### src/rtl/cgol_mon_pkg.sv
// Shared types and helpers for the cgol frame monitor.
package cgol_mon_pkg;

    localparam int unsigned N_DEF     = 8;
    localparam int unsigned N_MAX     = 32;
    localparam int unsigned IDX_MAX_W = 5;

    typedef enum logic {
        SYNC = 1'b0,
        SCAN = 1'b1
    } mon_state_e;

    typedef logic [N_DEF-1:0][N_DEF-1:0] frame_t;

    typedef struct packed {
        logic                 bad;
        logic [IDX_MAX_W-1:0] idx;
    } onehot_t;

    // One-hot to index; bad is set for zero or multi-hot vectors.
    function automatic onehot_t onehot_decode(input logic [N_MAX-1:0] vec);
        onehot_t r;
        r.idx = '0;
        for (int unsigned i = 0; i < N_MAX; i++) begin
            if (vec[i]) r.idx = IDX_MAX_W'(i);
        end
        r.bad = (vec == '0) || ((vec & (vec - N_MAX'(1))) != '0);
        return r;
    endfunction

endpackage

### src/rtl/cgol_popcount.sv
// Combinational population count of a flat bit vector.
module cgol_popcount #(
    parameter int unsigned W = 64
) (
    input  logic [W-1:0]         bits_i,
    output logic [$clog2(W+1)-1:0] count_o
);

    localparam int unsigned CNT_W = $clog2(W + 1);

    always_comb begin
        count_o = '0;
        for (int unsigned i = 0; i < W; i++) begin
            count_o = count_o + CNT_W'(bits_i[i]);
        end
    end

endmodule

### src/rtl/cgol_frame_monitor.sv
// Rebuilds cgol display frames from the row/col scan and reports per-frame statistics.
// Optional period-2 detection is enabled by defining CGOL_MON_PERIOD_EN.
module cgol_frame_monitor
    import cgol_mon_pkg::*;
#(
    parameter int unsigned N     = N_DEF,
    parameter int unsigned GEN_W = 16
) (
    input  logic                        ph1,
    input  logic                        reset_n,
    input  logic [N-1:0]                row,
    input  logic [N-1:0]                col,
    output logic                        frame_valid,
    output logic [$clog2(N*N+1)-1:0]    population,
    output logic [GEN_W-1:0]            generation,
    output logic                        still,
    output logic                        extinct,
    output logic                        seq_err
`ifdef CGOL_MON_PERIOD_EN
    ,
    output logic                        period2
`endif
);

    localparam int unsigned IDX_W = $clog2(N);
    localparam int unsigned POP_W = $clog2(N * N + 1);
    localparam logic [N-1:0]     ROW0     = {{(N-1){1'b0}}, 1'b1};
    localparam logic [IDX_W-1:0] LAST_IDX = IDX_W'(N - 1);

    mon_state_e             state_q, state_d;
    logic [N-1:0]           prev_row_q;
    logic [IDX_W-1:0]       exp_idx_q, exp_idx_d, exp_c, store_idx_c;
    logic [N-1:0][N-1:0]    cur_q, last_q;
    logic [1:0]             hist_q;
    logic                   commit_pend_q;
    onehot_t                oh_c;
    logic                   capture_c, legal_c, resync_c;
    logic                   store_c, commit_c, err_c, still_c;
    logic [POP_W-1:0]       pop_c;

    assign capture_c = (row != prev_row_q) && (row != '0);
    assign oh_c      = onehot_decode(N_MAX'(row));
    assign exp_c     = (state_q == SCAN) ? exp_idx_q : '0;
    assign legal_c   = !oh_c.bad && (oh_c.idx == IDX_MAX_W'(exp_c));
    assign resync_c  = (row == ROW0);

    always_ff @(posedge ph1) begin
        if (!reset_n) state_q <= SYNC;
        else          state_q <= state_d;
    end

    always_comb begin
        state_d = state_q;
        if (capture_c) begin
            if (legal_c) state_d = (exp_c == LAST_IDX) ? SYNC : SCAN;
            else         state_d = resync_c ? SCAN : SYNC;
        end
    end

    // A bad capture that is exactly row 0 restarts the frame in the same cycle.
    always_comb begin
        store_c     = 1'b0;
        commit_c    = 1'b0;
        err_c       = 1'b0;
        store_idx_c = exp_c;
        exp_idx_d   = exp_c;
        if (capture_c) begin
            if (legal_c) begin
                store_c = 1'b1;
                if (exp_c == LAST_IDX) begin
                    commit_c  = 1'b1;
                    exp_idx_d = '0;
                end else begin
                    exp_idx_d = exp_c + IDX_W'(1);
                end
            end else begin
                err_c = 1'b1;
                if (resync_c) begin
                    store_c     = 1'b1;
                    store_idx_c = '0;
                    exp_idx_d   = IDX_W'(1);
                end else begin
                    exp_idx_d   = '0;
                end
            end
        end
    end

    cgol_popcount #(.W(N * N)) u_popcount (
        .bits_i  (cur_q),
        .count_o (pop_c)
    );

    assign still_c = (cur_q == last_q) && (hist_q != 2'd0);

`ifdef CGOL_MON_PERIOD_EN
    logic [N-1:0][N-1:0] last2_q;

    always_ff @(posedge ph1) begin
        if (!reset_n) begin
            last2_q <= '0;
            period2 <= 1'b0;
        end else if (commit_pend_q) begin
            last2_q <= last_q;
            period2 <= (cur_q == last2_q) && !still_c && (hist_q == 2'd2);
        end
    end
`endif

    // Commit is evaluated one cycle after the last row lands in cur_q.
    always_ff @(posedge ph1) begin
        if (!reset_n) begin
            prev_row_q    <= '0;
            exp_idx_q     <= '0;
            cur_q         <= '0;
            last_q        <= '0;
            hist_q        <= 2'd0;
            commit_pend_q <= 1'b0;
            frame_valid   <= 1'b0;
            seq_err       <= 1'b0;
            population    <= '0;
            generation    <= '0;
            still         <= 1'b0;
            extinct       <= 1'b0;
        end else begin
            prev_row_q    <= row;
            exp_idx_q     <= exp_idx_d;
            commit_pend_q <= commit_c;
            seq_err       <= err_c;
            frame_valid   <= commit_pend_q;
            if (store_c) cur_q[store_idx_c] <= col;
            if (commit_pend_q) begin
                population <= pop_c;
                still      <= still_c;
                extinct    <= (pop_c == '0);
                last_q     <= cur_q;
                if (hist_q != 2'd2)    hist_q     <= hist_q + 2'd1;
                if (generation != '1)  generation <= generation + GEN_W'(1);
            end
        end
    end

endmodule

### config.mk
export PLATFORM = asap7
export DESIGN_NAME = cgol_frame_monitor
export DESIGN_NICKNAME = d
export VERILOG_FILES = /design/src/rtl/cgol_mon_pkg.sv /design/src/rtl/cgol_popcount.sv /design/src/rtl/cgol_frame_monitor.sv
export SDC_FILE = /design/constraint.sdc
export NUM_CORES = 1
export LEC_CHECK = 0
export ABC_AREA = 1
export BUFFER_PORTS_ARGS = -buffer_cell BUFx3_ASAP7_75t_R
export CAP_MARGIN = 20
export CORE_ASPECT_RATIO = 0.9
export CORE_MARGIN = 2.5
export CORE_UTILIZATION = 49
export CORNER = WC
export CTS_CLUSTER_DIAMETER = 25
export DETAILED_ROUTE_END_ITERATION = 6
export PLACE_DENSITY = 0.68
export SKIP_CTS_REPAIR_TIMING = 1
export SLEW_MARGIN = 20
export SYNTH_ARGS = -nofsm -noshare
export SYNTH_HDL_FRONTEND = slang
export SYNTH_SLANG_ARGS = --single-unit
### constraint.sdc
# times in ps, capacitances in fF
create_clock -name ph1 -period 3630 [get_ports ph1]
set_input_delay 726 -clock ph1 [delete_from_list [all_inputs] [get_ports ph1]]
set_output_delay 726 -clock ph1 [all_outputs]
set_load 1 [all_outputs]
# Word level (Yosys, flattened, before mapping)
# Cells that the tools add are included.
[word_totals] memories=0 mem_bits_ro=0 ramBits=0 word_cells=144 latch_bits=0 out_inout_bits=27 in_bits=18 reg_bits=170
[op_classes] n_mux=25 order_cmp=2 n_shift=0 n_addsub=67 n_bitwise=1 n_eq_ne=7 mul=0 div_mod_pow=0 n_reduce_logical=15
[ops] operator="adder 7 x 1 -> 7 bit" n=62
[ops] operator="bitwise mux 64 bit" n=1
[ops] operator="equality test 64 bit" n=1
[ops] operator="bitwise AND 8 x 32 -> 32 bit" n=1
[ops] operator="nonzero test 32 bit" n=1
[ops] operator="two-way mux 5 bit" n=5
[ops] operator="demux 8 bit (select 3 bit)" n=1
[ops] operator="two-way mux 3 bit" n=7
[ops] operator="adder 16 x 1 -> 16 bit (second input constant)" n=1
[ops] operator="inequality test 16 bit (second input constant)" n=1
[ops] operator="two-way mux 1 bit" n=9
[ops] operator="subtractor 8 x 1 -> 9 bit (second input constant)" n=1
[ops] operator="equality test 8 x 1 -> 1 bit (second input constant)" n=1
[ops] operator="zero test 8 bit" n=1
[ops] operator="two-way mux 8 bit" n=1
[ops] operator="inequality test 8 bit" n=1
[ops] operator="nonzero test 8 bit" n=1
[ops] operator="zero test 7 bit" n=1
[ops] operator="AND reduction 2 bit" n=3
[ops] operator="equality test 5 x 3 -> 1 bit" n=1
[ops] operator="logical AND 1 bit" n=4
[ops] operator="less-than comparator 3 x 4 -> 1 bit (second input constant)" n=1
[ops] operator="adder 3 x 1 -> 3 bit (second input constant)" n=1
[ops] operator="equality test 3 bit (second input constant)" n=1
[ops] operator="9 further kinds" n=9

# Longest topological paths before layout
# Gate-level depths: netlist of the first run.
[depth] ltp_word=64 ltp_mapped=24 ltp_nobuf=24

# By module
# From an unflattened synthesis of the first run, not the netlist that was laid out.
[unflattened] cells_unflattened=1288 hier_area_um2=158.630
[modules_own_cells] module="cgol_frame_monitor" cells_per_inst=1062 area_each_um2=135.346 n_inst=1 seq_area_each_um2=49.572
[modules_own_cells] module="cgol_popcount" cells_per_inst=226 area_each_um2=23.284 n_inst=1 seq_area_each_um2=0.000

# Worst setup path after synthesis of the first run
# OpenSTA, ideal clock, no wires.
[synth_timing] kind="reg-to-reg" from="register cur_q[1] (netlist name)" to="register extinct" path_slack_ps=2288.8 t_required_ps=3600.1 synth_period_minus_slack_ps=1341.2 path_buffers=0 setup_ps=29.9 stages_incl_launch_ff=25 arrival_ps=1311.3 cell_sequence="DFFHQNx1 > XNOR2x2 > FAx1 > INVx1 > FAx1 > INVx1 > FAx1 > INVx1 > FAx1 > INVx1 > FAx1 > INVx1 > FAx1 > INVx1 > FAx1 > FAx1 > FAx1 > INVx1 > FAx1 > INVx1 > AND4x1 > NAND2x1 > NOR3x1 > NAND2x1 > AOI21x1"
[synth_via] elab_chain_cells=64
[synth_lines] item="start, declared" line_no="cgol_frame_monitor.sv:33" text="logic [N-1:0][N-1:0] cur_q, last_q;"
[synth_lines] item="start signal, assigned by index" line_no="cgol_frame_monitor.sv:131" text="if (store_c) cur_q[store_idx_c] <= col;"
[synth_lines] item="adder 1 x 1 -> 2 bit" line_no="cgol_popcount.sv:14" text="count_o = count_o + CNT_W'(bits_i[i]);"
[synth_lines] item="adder 7 x 1 -> 7 bit (62 in a row)" line_no="cgol_popcount.sv:14"
[synth_lines] item="net pop_c[1]" line_no="cgol_frame_monitor.sv:39" text="logic [POP_W-1:0] pop_c;"
[synth_lines] item="zero test 7 bit" line_no="cgol_frame_monitor.sv:135" text="extinct <= (pop_c == '0);"
[synth_lines] item="end signal, assigned" line_no="cgol_frame_monitor.sv:135"
[synth_lines] item="end, declared" line_no="cgol_frame_monitor.sv:17" text="output logic extinct,"
# The timed path passes the listed nets, and every way through them passes these cells.
# A chain may end at the register's enable or synchronous reset.

# Final worst setup path of the first run
[layout_timing] from="register cur_q[36] (netlist name)" to="register extinct"
[layout_via] elab_chain_cells=29
[layout_lines] item="adder 7 x 1 -> 7 bit (28 in a row)" line_no="cgol_popcount.sv:14"
[layout_lines] item="net pop_c[1]" line_no="cgol_frame_monitor.sv:39"
[layout_lines] item="zero test 7 bit" line_no="cgol_frame_monitor.sv:135"
# The timed path passes the listed nets, and every way through them passes these cells.

==> flow_metrics.env, run 1 <==
export IMPL_endpoint_kind="flip-flop"
export IMPL_ioPinCount=45
export IMPL_grt_ovfl_total=0
export IMPL_synth_fp_nets=1227
export IMPL_fp_dieH_um=21.6
export IMPL_post_place_ws_ps=2184
export IMPL_hp_class="flip-flop to flip-flop"
export IMPL_grt_pass1_wl_mm=5.02
export IMPL_hpwlAfterDp_mm=2.44
export IMPL_nets=1236
export IMPL_yosysWarnings=1
export IMPL_htree_levels=4
export IMPL_worstSkewPairLatency_ps=131
export IMPL_synth_cell_area_sq_um=149
export IMPL_drt_wirelength_per_cell_um=2.58
export IMPL_synth_cells=1156
export IMPL_period_share=0.396
export IMPL_drtIter0Drc=229
export IMPL_drive_gt1_frac=0.234
export IMPL_synth_most_common_cell="INVx1"
export IMPL_synth_top_area_share=0.332
export IMPL_cts_tree="built"
export IMPL_cts_root_buf="BUFx4"
export IMPL_ys_async_sr_fraction=0
export IMPL_cap_violations=0
export IMPL_cts_buffer_depth=2
export IMPL_p_leak_nw=2150
export IMPL_rows=60
export IMPL_core_area_sq_um=297
export IMPL_finalHoldViolCount=0
export IMPL_drc=0
export IMPL_yosysSeqAreaShare=0.332
export IMPL_path_max_fanout=4
export IMPL_tightest_slew_ps=258
export IMPL_ys_seq_elements=170
export IMPL_grt_pass1_vias=8645
export IMPL_ys_types=37
export IMPL_grt_max_degree=71
export IMPL_max_freq_mhz=696
export IMPL_setup_viol=0
export IMPL_area_growth_pct=6.14
export IMPL_synth_area_leader_cell="DFFHQNx1"
export IMPL_setup_tns_ps=0
export IMPL_routed_via_density=7.56
export IMPL_reg2reg_depth=21
export IMPL_portBuffers=44
export IMPL_ant_nets=0
export IMPL_synthFlopType="DFFHQNx1"
export IMPL_start_util=0.502
export IMPL_power_density_nw_per_um2=566
export IMPL_antennaDiodeCount=0
export IMPL_netlist_top_cells_count="INVx1 (196), DFFHQNx1 (170), AOI21x1 (126)"
export IMPL_drt_total_wl_mm=3.34
export IMPL_dr_pass1_iters=4
export IMPL_ff2ff_setup_slack_ps=2192
export IMPL_drv_slew=0
export IMPL_r2r_start="cur_q[36]"
export IMPL_die_w_um=23.4
export IMPL_clk_pin_slew_ps=25
export IMPL_critical_path_required_ps=3736
export IMPL_cp_arrival_ps=1544
export IMPL_cts_buffers=17
export IMPL_fin_ws_ps=2192
export IMPL_clock_sinks=170
export IMPL_dieArea_sq_um=505
export IMPL_grt_usage=0.0794
export IMPL_holdPathEnd="last_q[38]"
export IMPL_vias=9783
export IMPL_finalNonFillerCells=1294
export IMPL_skew_ps=9.45
export IMPL_dp_cells=1260
export IMPL_slew_headroom=0.195
export IMPL_period_minus_slack_ps=1438
export IMPL_rsz0062_at_grt="no"
export IMPL_ir_drop_mv=0.320
export IMPL_r2r_end="extinct"
export IMPL_avgSynthCellArea_sq_um=0.129
export IMPL_worstHoldStart="cur_q[38]"
export IMPL_routabilityCongestion=0.607
export IMPL_hold_path_cell_count=1
export IMPL_synth_area_leaders="DFFHQNx1 (33%), AOI21x1 (9.8%), FAx1 (7.2%), NAND2x1 (5.9%), INVx1 (5.7%)"
export IMPL_status="finished clean"
export IMPL_criticalPathCategory="flip-flop to flip-flop"
export IMPL_cp_start_kind="flip-flop"
[how the worst max path moves through the flow]
| stage | startpoint | to | depth (start not counted) |
|---|---|---|---|
| final | cur_q[36] | extinct | 21 |
| after global routing | cur_q[36] | extinct | 21 |
| after CTS | cur_q[36] | extinct | 21 |
| after detailed placement | cur_q[36] | extinct | 21 |
| after global placement | cur_q[14] | extinct | 21 |
| after floorplan | cur_q[1] | extinct | 24 |
[metal layers]
| metal | vias up | global-route usage | wire, um |
|---|---|---|---|
| M1 | 3608 | - | - |
| M2 | 5520 | 0.185 | 1280 |
| M3 | 591 | 0.154 | 1590 |
| M4 | 64 | 0.0300 | 377 |
| M5 | 0 | 0.0183 | 91 |
| M6 | 0 | 0 | 0 |
| M7 | - | 0 | 0 |
[area by class of cell]
cell class	instances	area, sq um
clock inverter	4	0.292
fill	1504	139
tap	120	3.50
inverter	203	9.14
multi-input combinational	716	85.5
clock buffer	24	5.04
sequential	170	49.6
timing repair buffer	57	5.50
[cell usage in the layout, fill, tap and decap left out, drive strengths merged, types with 29 or more instances in the layout]
cell    netlist  layout
INV         203     207
DFFHQN      170     170
AOI21       126     126
NAND2       108     108
BUF          67      81
OA21         62      62
AO21         57      57
NOR2         55      55
FA           53      53
XOR2         49      49
OAI21        49      49
NAND3        29      29
AND2         29      29
[where the power goes]
part,total [W],internal [W],switching [W]
Sequential,0.0000443,0.0000438,0.0000000660
Combinational,0.00000598,0.00000169,0.00000268
Clock,0.0000395,0.0000232,0.0000163
Total,0.0000898,0.0000686,0.0000190
[flip-flops by register name, summed over array words and instances, names as in the netlist, 2 cells and up]
register,count
population,7
hist_q,2
exp_idx_q,3
generation,16
prev_row_q,8
cur_q,64
last_q,64
[through the flow]
step,area (sq um),utilization,hold slack (ps),power [W]
final,159,0.533,71.0,0.0000898
after floorplan,149,-,74.2,0.0000509
after global routing,159,0.533,72.1,0.0000916
after CTS,158,0.530,70.7,0.0000897
after global placement,152,0.512,74.4,0.0000516
after detailed placement,152,0.512,76.6,0.0000516
[kinds of logic (layout without fill, tap and decap cells)]
kind of cell	count (synthesis)	count (layout)	synth area share
XOR/XNOR	57	57	0.0612
AO/OA/AOI/OAI	346	346	0.261
adder cells (fa/ha/maj)	53	53	0.0724
AND/OR/NAND/NOR	260	260	0.178
buffers and inverters	270	288	0.0959
flip-flops	170	170	0.332
[worst max-delay path: stages, from the launching register on]
cell and delay [ps]:
DFFHQNx1 86, INVx1 54, FAx1 124, FAx1 121, FAx1 116, FAx1 105
INVx1 31, FAx1 70, INVx1 33, FAx1 92, INVx1 30, FAx1 90
FAx1 118, FAx1 62, INVx1 38, FAx1 93, INVx1 24, AND4x1 50
NAND2x1 19, NOR3x1 24, NAND2x1 18, AOI21x1 18
Note: power is estimated with default switching activity, not from simulation.
==> inputs of run 2 (changes only) <==
--- a/config.mk
+++ b/config.mk
@@ -5,7 +5,7 @@
 export SDC_FILE = /design/constraint.sdc
 export NUM_CORES = 1
 export LEC_CHECK = 0
-export ABC_AREA = 1
+export ABC_AREA = 0
 export BUFFER_PORTS_ARGS = -buffer_cell BUFx3_ASAP7_75t_R
 export CAP_MARGIN = 20
 export CORE_ASPECT_RATIO = 0.9
==> constraint.sdc (replaced) <==
# times in ps, capacitances in fF
create_clock -name ph1 -period 1381 [get_ports ph1]
set_input_delay 276.2 -clock ph1 [delete_from_list [all_inputs] [get_ports ph1]]
set_output_delay 276.2 -clock ph1 [all_outputs]
set_load 1 [all_outputs]
==> flow_metrics.env, run 2 <==
export IMPL_status="complete, but fails checks"
export IMPL_violations="setup timing"
export IMPL_drc=0
export IMPL_cp_cell_sequence="FAx1, FAx1, FAx1, INVx1, FAx1, INVx1, FAx1, INVx1, FAx1, INVx1, FAx1, FAx1, FAx1, INVx1, FAx1, INVx1, MAJx2, OR4x1, NAND2x1, XNOR2x2, AO32x1, AND2x2"
export IMPL_final_cell_mix="INVx1 (178), DFFHQNx1 (169), OA211x2 (117)"
export IMPL_grt_ovfl_total=0
export IMPL_htree_levels=4
export IMPL_hp_class="flip-flop to flip-flop"
export IMPL_wl_m2_mm=1.19
export IMPL_synth_fp_nets=1205
export IMPL_avgSynthCellArea_sq_um=0.128
export IMPL_core_area_sq_um=287
export IMPL_vias=9321
export IMPL_dp_cells=1164
export IMPL_dieArea_sq_um=493
export IMPL_grt_pass1_vias=8204
export IMPL_fillers=1434
export IMPL_synth_area_leaders="DFFHQNx1 (34%), OA211x2 (9.4%), FAx1 (7.5%), BUFx2 (7.2%), NAND2x1 (5.6%)"
export IMPL_criticalPathCategory="flip-flop to flip-flop"
export IMPL_synth_top_area_share=0.342
export IMPL_die_w_um=23.1
export IMPL_post_place_ws_ps=-47.3
export IMPL_ys_seq_elements=170
export IMPL_cp_slowest_cell="FAx1"
export IMPL_worstSkewPairLatency_ps=132
export IMPL_holdPathEnd="generation[15]"
export IMPL_rsz0062_at_grt="yes"
export IMPL_cts_root_buf="BUFx4"
export IMPL_portBuffers=44
export IMPL_yosysSeqAreaShare=0.342
export IMPL_dr_pass1_iters=4
export IMPL_p_leak_nw=2150
export IMPL_slew_headroom=0.199
export IMPL_critPathTopFamily="adder cells"
export IMPL_path_buf_inv=6
export IMPL_drtIter0Drc=241
export IMPL_power_density_nw_per_um2=1520
export IMPL_path_max_fanout=3
export IMPL_yosysWarnings=1
export IMPL_ant_nets=0
export IMPL_worstHoldStart="generation[15]"
export IMPL_grt_max_degree=115
export IMPL_cts_buffers=17
export IMPL_ff2ff_setup_slack_ps=-56
export IMPL_cap_violations=0
export IMPL_synth_cell_area_sq_um=145
export IMPL_fin_util=0.516
export IMPL_drive_gt1_frac=0.367
export IMPL_grt_usage=0.0753
export IMPL_cp_start_kind="flip-flop"
export IMPL_fin_ws_ps=-56.3
export IMPL_tightest_slew_ps=256
export IMPL_drv_slew=0
export IMPL_seq_area_sq_um=49.6
export IMPL_routed_via_density=7.75
export IMPL_final_common_cell="INVx1"
export IMPL_cts_buffer_depth=2
export IMPL_skew_ps=9.59
export IMPL_wl_m4_um=391
export IMPL_grt_pass1_wl_mm=4.67
export IMPL_reg2reg_depth=22
export IMPL_ys_async_sr_fraction=0
export IMPL_clock_sinks=170
export IMPL_cp_arrival_ps=1559
export IMPL_period_share=1.04
export IMPL_routabilityCongestion=0.595
export IMPL_hold_path_cell_count=1
export IMPL_fp_dieH_um=21.3
export IMPL_hpwlAfterDp_mm=2.22
export IMPL_critical_path_required_ps=1503
export IMPL_start_util=0.504
export IMPL_period_minus_slack_ps=1437
export IMPL_wl_m3_mm=1.43
export IMPL_r2r_start="cur_q[12]"
export IMPL_fin_hold_ws_ps=85.1
export IMPL_reg_top3="cur_q (64), last_q (64), generation (16)"
export IMPL_max_freq_mhz=696
export IMPL_rows=59
export IMPL_cpMostUsedCell="FAx1"
export IMPL_finalNonFillerCells=1203
export IMPL_setup_tns_ps=-197
export IMPL_drt_total_wl_mm=3.09
export IMPL_multi_input_area_sq_um=73.0
export IMPL_synth_area_leader_cell="DFFHQNx1"
export IMPL_endpoint_kind="flip-flop"
export IMPL_ys_types=35
export IMPL_synthFlopType="DFFHQNx1"
export IMPL_cts_tree="built"
export IMPL_netlist_top_cells_count="INVx1 (178), DFFHQNx1 (170), BUFx2 (143)"
export IMPL_area_growth_pct=2.45
export IMPL_antennaDiodeCount=0
export IMPL_r2r_end="extinct"
export IMPL_ir_drop_mv=0.651
export IMPL_synth_most_common_cell="INVx1"
export IMPL_setup_viol=5
export IMPL_ioPinCount=45
export IMPL_synth_cells=1134
export IMPL_drt_wirelength_per_cell_um=2.56
export IMPL_clk_pin_slew_ps=28
export IMPL_finalHoldViolCount=0
export IMPL_crit_path_max_incr_delay_ps=140
export IMPL_nets=1143
run 2: where the power goes:
group | switching (W) | internal [W] | total, W
combinational | 0.00000412 | 0.00000254 | 0.00000828
clock | 0.0000529 | 0.0000488 | 0.000102
sequential | 0.000000151 | 0.000115 | 0.000115
total | 0.0000572 | 0.000166 | 0.000226
run 2: final cells by class:
class | count | share of cell area
clock buffer | 18 | 0.0241
timing repair buffer | 91 | 0.0510
clock inverter | 14 | 0.0230
multi-input combinational | 614 | 0.492
sequential | 170 | 0.334
tap | 118 | 0.0232
inverter | 178 | 0.0525
run 2: how the worst max path moves through the flow:
| stage | from | end | slack, ps | depth (start not counted) |
|---|---|---|---|---|
| 3_3_place_gp | cur_q[44] | extinct | -36 | 22 |
| 5_1_grt | cur_q[12] | extinct | -97 | 22 |
| 4_1_cts | cur_q[12] | extinct | -54 | 22 |
| 6_report | cur_q[12] | extinct | -56 | 22 |
| 3_5_place_dp | cur_q[12] | extinct | -47 | 22 |
| 2_1_floorplan | cur_q[20] | population[4] | 4 | 24 |
run 2: per-stage QoR:
| step | power, W | cell area [sq um] |
|---|---|---|
| global route | 0.000230 | 148 |
| floorplan | 0.000126 | 145 |
| detailed placement | 0.000128 | 141 |
| global placement | 0.000128 | 141 |
| CTS | 0.000226 | 148 |
| finish | 0.000226 | 148 |
run 2: logic make-up (layout without fill, tap and decap cells):
family | count (synthesis) | count (layout) | synth area share
buf+inv | 350 | 301 | 0.154
xor+xnor | 67 | 67 | 0.0742
fa+ha+maj | 60 | 60 | 0.0810
flops | 170 | 170 | 0.342
compound gates | 236 | 236 | 0.188
simple gates | 251 | 251 | 0.161
run 2: layer usage:
metal  vias to the layer above  global-route usage
M1                        3437                   -
M2                        5207               0.184
M3                         611               0.141
M4                          62              0.0258
M5                           2              0.0168
M6                           2                   0
M7                           -                   0
==> inputs of run 3 (changes only) <==
--- a/config.mk
+++ b/config.mk
@@ -13,7 +13,9 @@
 export CORE_UTILIZATION = 49
 export CORNER = WC
 export CTS_CLUSTER_DIAMETER = 25
+export CTS_CLUSTER_SIZE = 8
 export DETAILED_ROUTE_END_ITERATION = 6
+export MAX_ROUTING_LAYER = M5
 export PLACE_DENSITY = 0.68
 export SKIP_CTS_REPAIR_TIMING = 1
 export SLEW_MARGIN = 20
==> flow_metrics.env, run 3 (synthesized netlist as in run 2, its figures left out) <==
export IMPL_cts_tree="built"
export IMPL_finalHoldViolCount=0
export IMPL_grt_usage=0.0973
export IMPL_nets=1141
export IMPL_grt_ovfl_total=0
export IMPL_status="complete, but fails checks"
export IMPL_ir_drop_mv=0.696
export IMPL_slew_headroom=0.180
export IMPL_vias=9366
export IMPL_clk_pin_slew_ps=29
export IMPL_fin_hold_ws_ps=85.4
export IMPL_fin_ws_ps=-51.7
export IMPL_cpMostUsedCell="FAx1"
export IMPL_fp_dieH_um=21.3
export IMPL_start_util=0.504
export IMPL_cts_buffer_depth=2
export IMPL_routed_via_density=7.80
export IMPL_endpoint_kind="flip-flop"
export IMPL_drtIter0Drc=254
export IMPL_hpwlAfterDp_mm=2.21
export IMPL_cap_violations=0
export IMPL_p_leak_nw=2150
export IMPL_final_common_cell="INVx1"
export IMPL_swShare=0.252
export IMPL_rsz0062_at_grt="yes"
export IMPL_rows=59
export IMPL_period_share=1.04
export IMPL_tightest_slew_ps=262
export IMPL_ioPinCount=45
export IMPL_worstSkewPairLatency_ps=131
export IMPL_cp_cell_sequence="FAx1, FAx1, FAx1, INVx1, FAx1, INVx1, FAx1, INVx1, FAx1, INVx1, FAx1, FAx1, FAx1, INVx1, FAx1, INVx1, MAJx2, OR4x1, NAND2x1, XNOR2x2, AO32x1, AND2x2"
export IMPL_clock_sinks=170
export IMPL_critPathTopFamily="adder cells"
export IMPL_grt_pass1_vias=8168
export IMPL_skew_ps=9.72
export IMPL_drt_total_wl_mm=3.08
export IMPL_path_max_fanout=3
export IMPL_dieArea_sq_um=493
export IMPL_routabilityCongestion=0.675
export IMPL_ant_nets=0
export IMPL_area_growth_pct=2.56
export IMPL_setup_viol=6
export IMPL_drive_gt1_frac=0.366
export IMPL_grt_max_degree=115
export IMPL_final_cell_mix="INVx1 (178), DFFHQNx1 (169), OA211x2 (117)"
export IMPL_power_switching_w=0.0000568
export IMPL_cts_root_buf="BUFx4"
export IMPL_antennaDiodeCount=0
export IMPL_htree_levels=4
export IMPL_dr_pass1_iters=4
export IMPL_max_freq_mhz=698
export IMPL_period_minus_slack_ps=1433
export IMPL_violations="setup timing"
export IMPL_portBuffers=44
export IMPL_power_frac_seq=0.512
export IMPL_p_int_w=0.000166
export IMPL_drc=0
export IMPL_cts_buffers=17
export IMPL_cp_slowest_cell="FAx1"
export IMPL_crit_path_max_incr_delay_ps=126
export IMPL_reg_top3="cur_q (64), last_q (64), generation (16)"
export IMPL_grt_pass1_wl_mm=4.65
export IMPL_hp_class="flip-flop to flip-flop"
export IMPL_fin_util=0.517
export IMPL_die_w_um=23.1
export IMPL_drt_wirelength_per_cell_um=2.57
export IMPL_path_buf_inv=6
export IMPL_cp_arrival_ps=1554
export IMPL_clkPwrFrac=0.451
export IMPL_power_density_nw_per_um2=1520
export IMPL_drv_slew=0
export IMPL_critical_path_required_ps=1503
export IMPL_core_area_sq_um=287
export IMPL_criticalPathCategory="flip-flop to flip-flop"
export IMPL_pwr_share_comb=0.037
export IMPL_cp_start_kind="flip-flop"
==> run 3: changes by cell type in the layout (fill, tap and decap cells not counted) <==
cell          before  now
BUFx2             42   40
BUFx10            18   19
BUFx6f             1    0
CKINVDCx5p33       3    4
CKINVDCx6p67       1    2
CKINVDCx8          5    4
INVx5              3    2
==> run 3: power by group through the flow <==
stage,combinational [W],clock [W],sequential (W)
CTS,0.00000830,0.000102,0.000115
global placement,0.00000829,0,0.000120
detailed placement,0.00000830,0,0.000120
global route,0.00000863,0.000106,0.000115
floorplan,0.00000644,0,0.000120
finish,0.00000831,0.000102,0.000115
==> run 3: metrics by stage <==
stage / power, W / area [sq um] / setup WS, ps / std cells / setup TNS (ps)
finish: 0.000225 / 149 / -51.7 / 1201 / -202
CTS: 0.000226 / 148 / -66.0 / 1196 / -235
detailed placement: 0.000128 / 141 / -54.3 / 1164 / -188
global route: 0.000230 / 149 / -108 / 1201 / -537
global placement: 0.000128 / 141 / -35.7 / 1164 / -106
floorplan: 0.000126 / 145 / 4.01 / 1134 / 0
==> run 3: path summary, 6_finish.rpt <==
kind | to | depth (start not counted) | slack, ps | start
worst max-delay path | extinct | 22 | -52 | cur_q[12]
worst min-delay path | generation[15] | 1 | 85 | generation[15]
worst max register to register | extinct | 22 | -52 | cur_q[12]
worst min register to register | generation[15] | 1 | 85 | generation[15]
==> run 3: layer usage <==
layer / track usage / wire [um]
M4: 0.0216 / 359
M2: 0.187 / 1220
M6: - / 0
M5: 0.0150 / 62
M3: 0.140 / 1440
M7: - / 0
==> run 3: final cells by class <==
class,instances,area [sq um]
inverter,178,7.79
timing repair buffer,89,7.48
tap,118,3.44
clock buffer,18,3.57
multi-input combinational,614,73.0
clock inverter,14,3.66
sequential,170,49.6
fill,1418,139
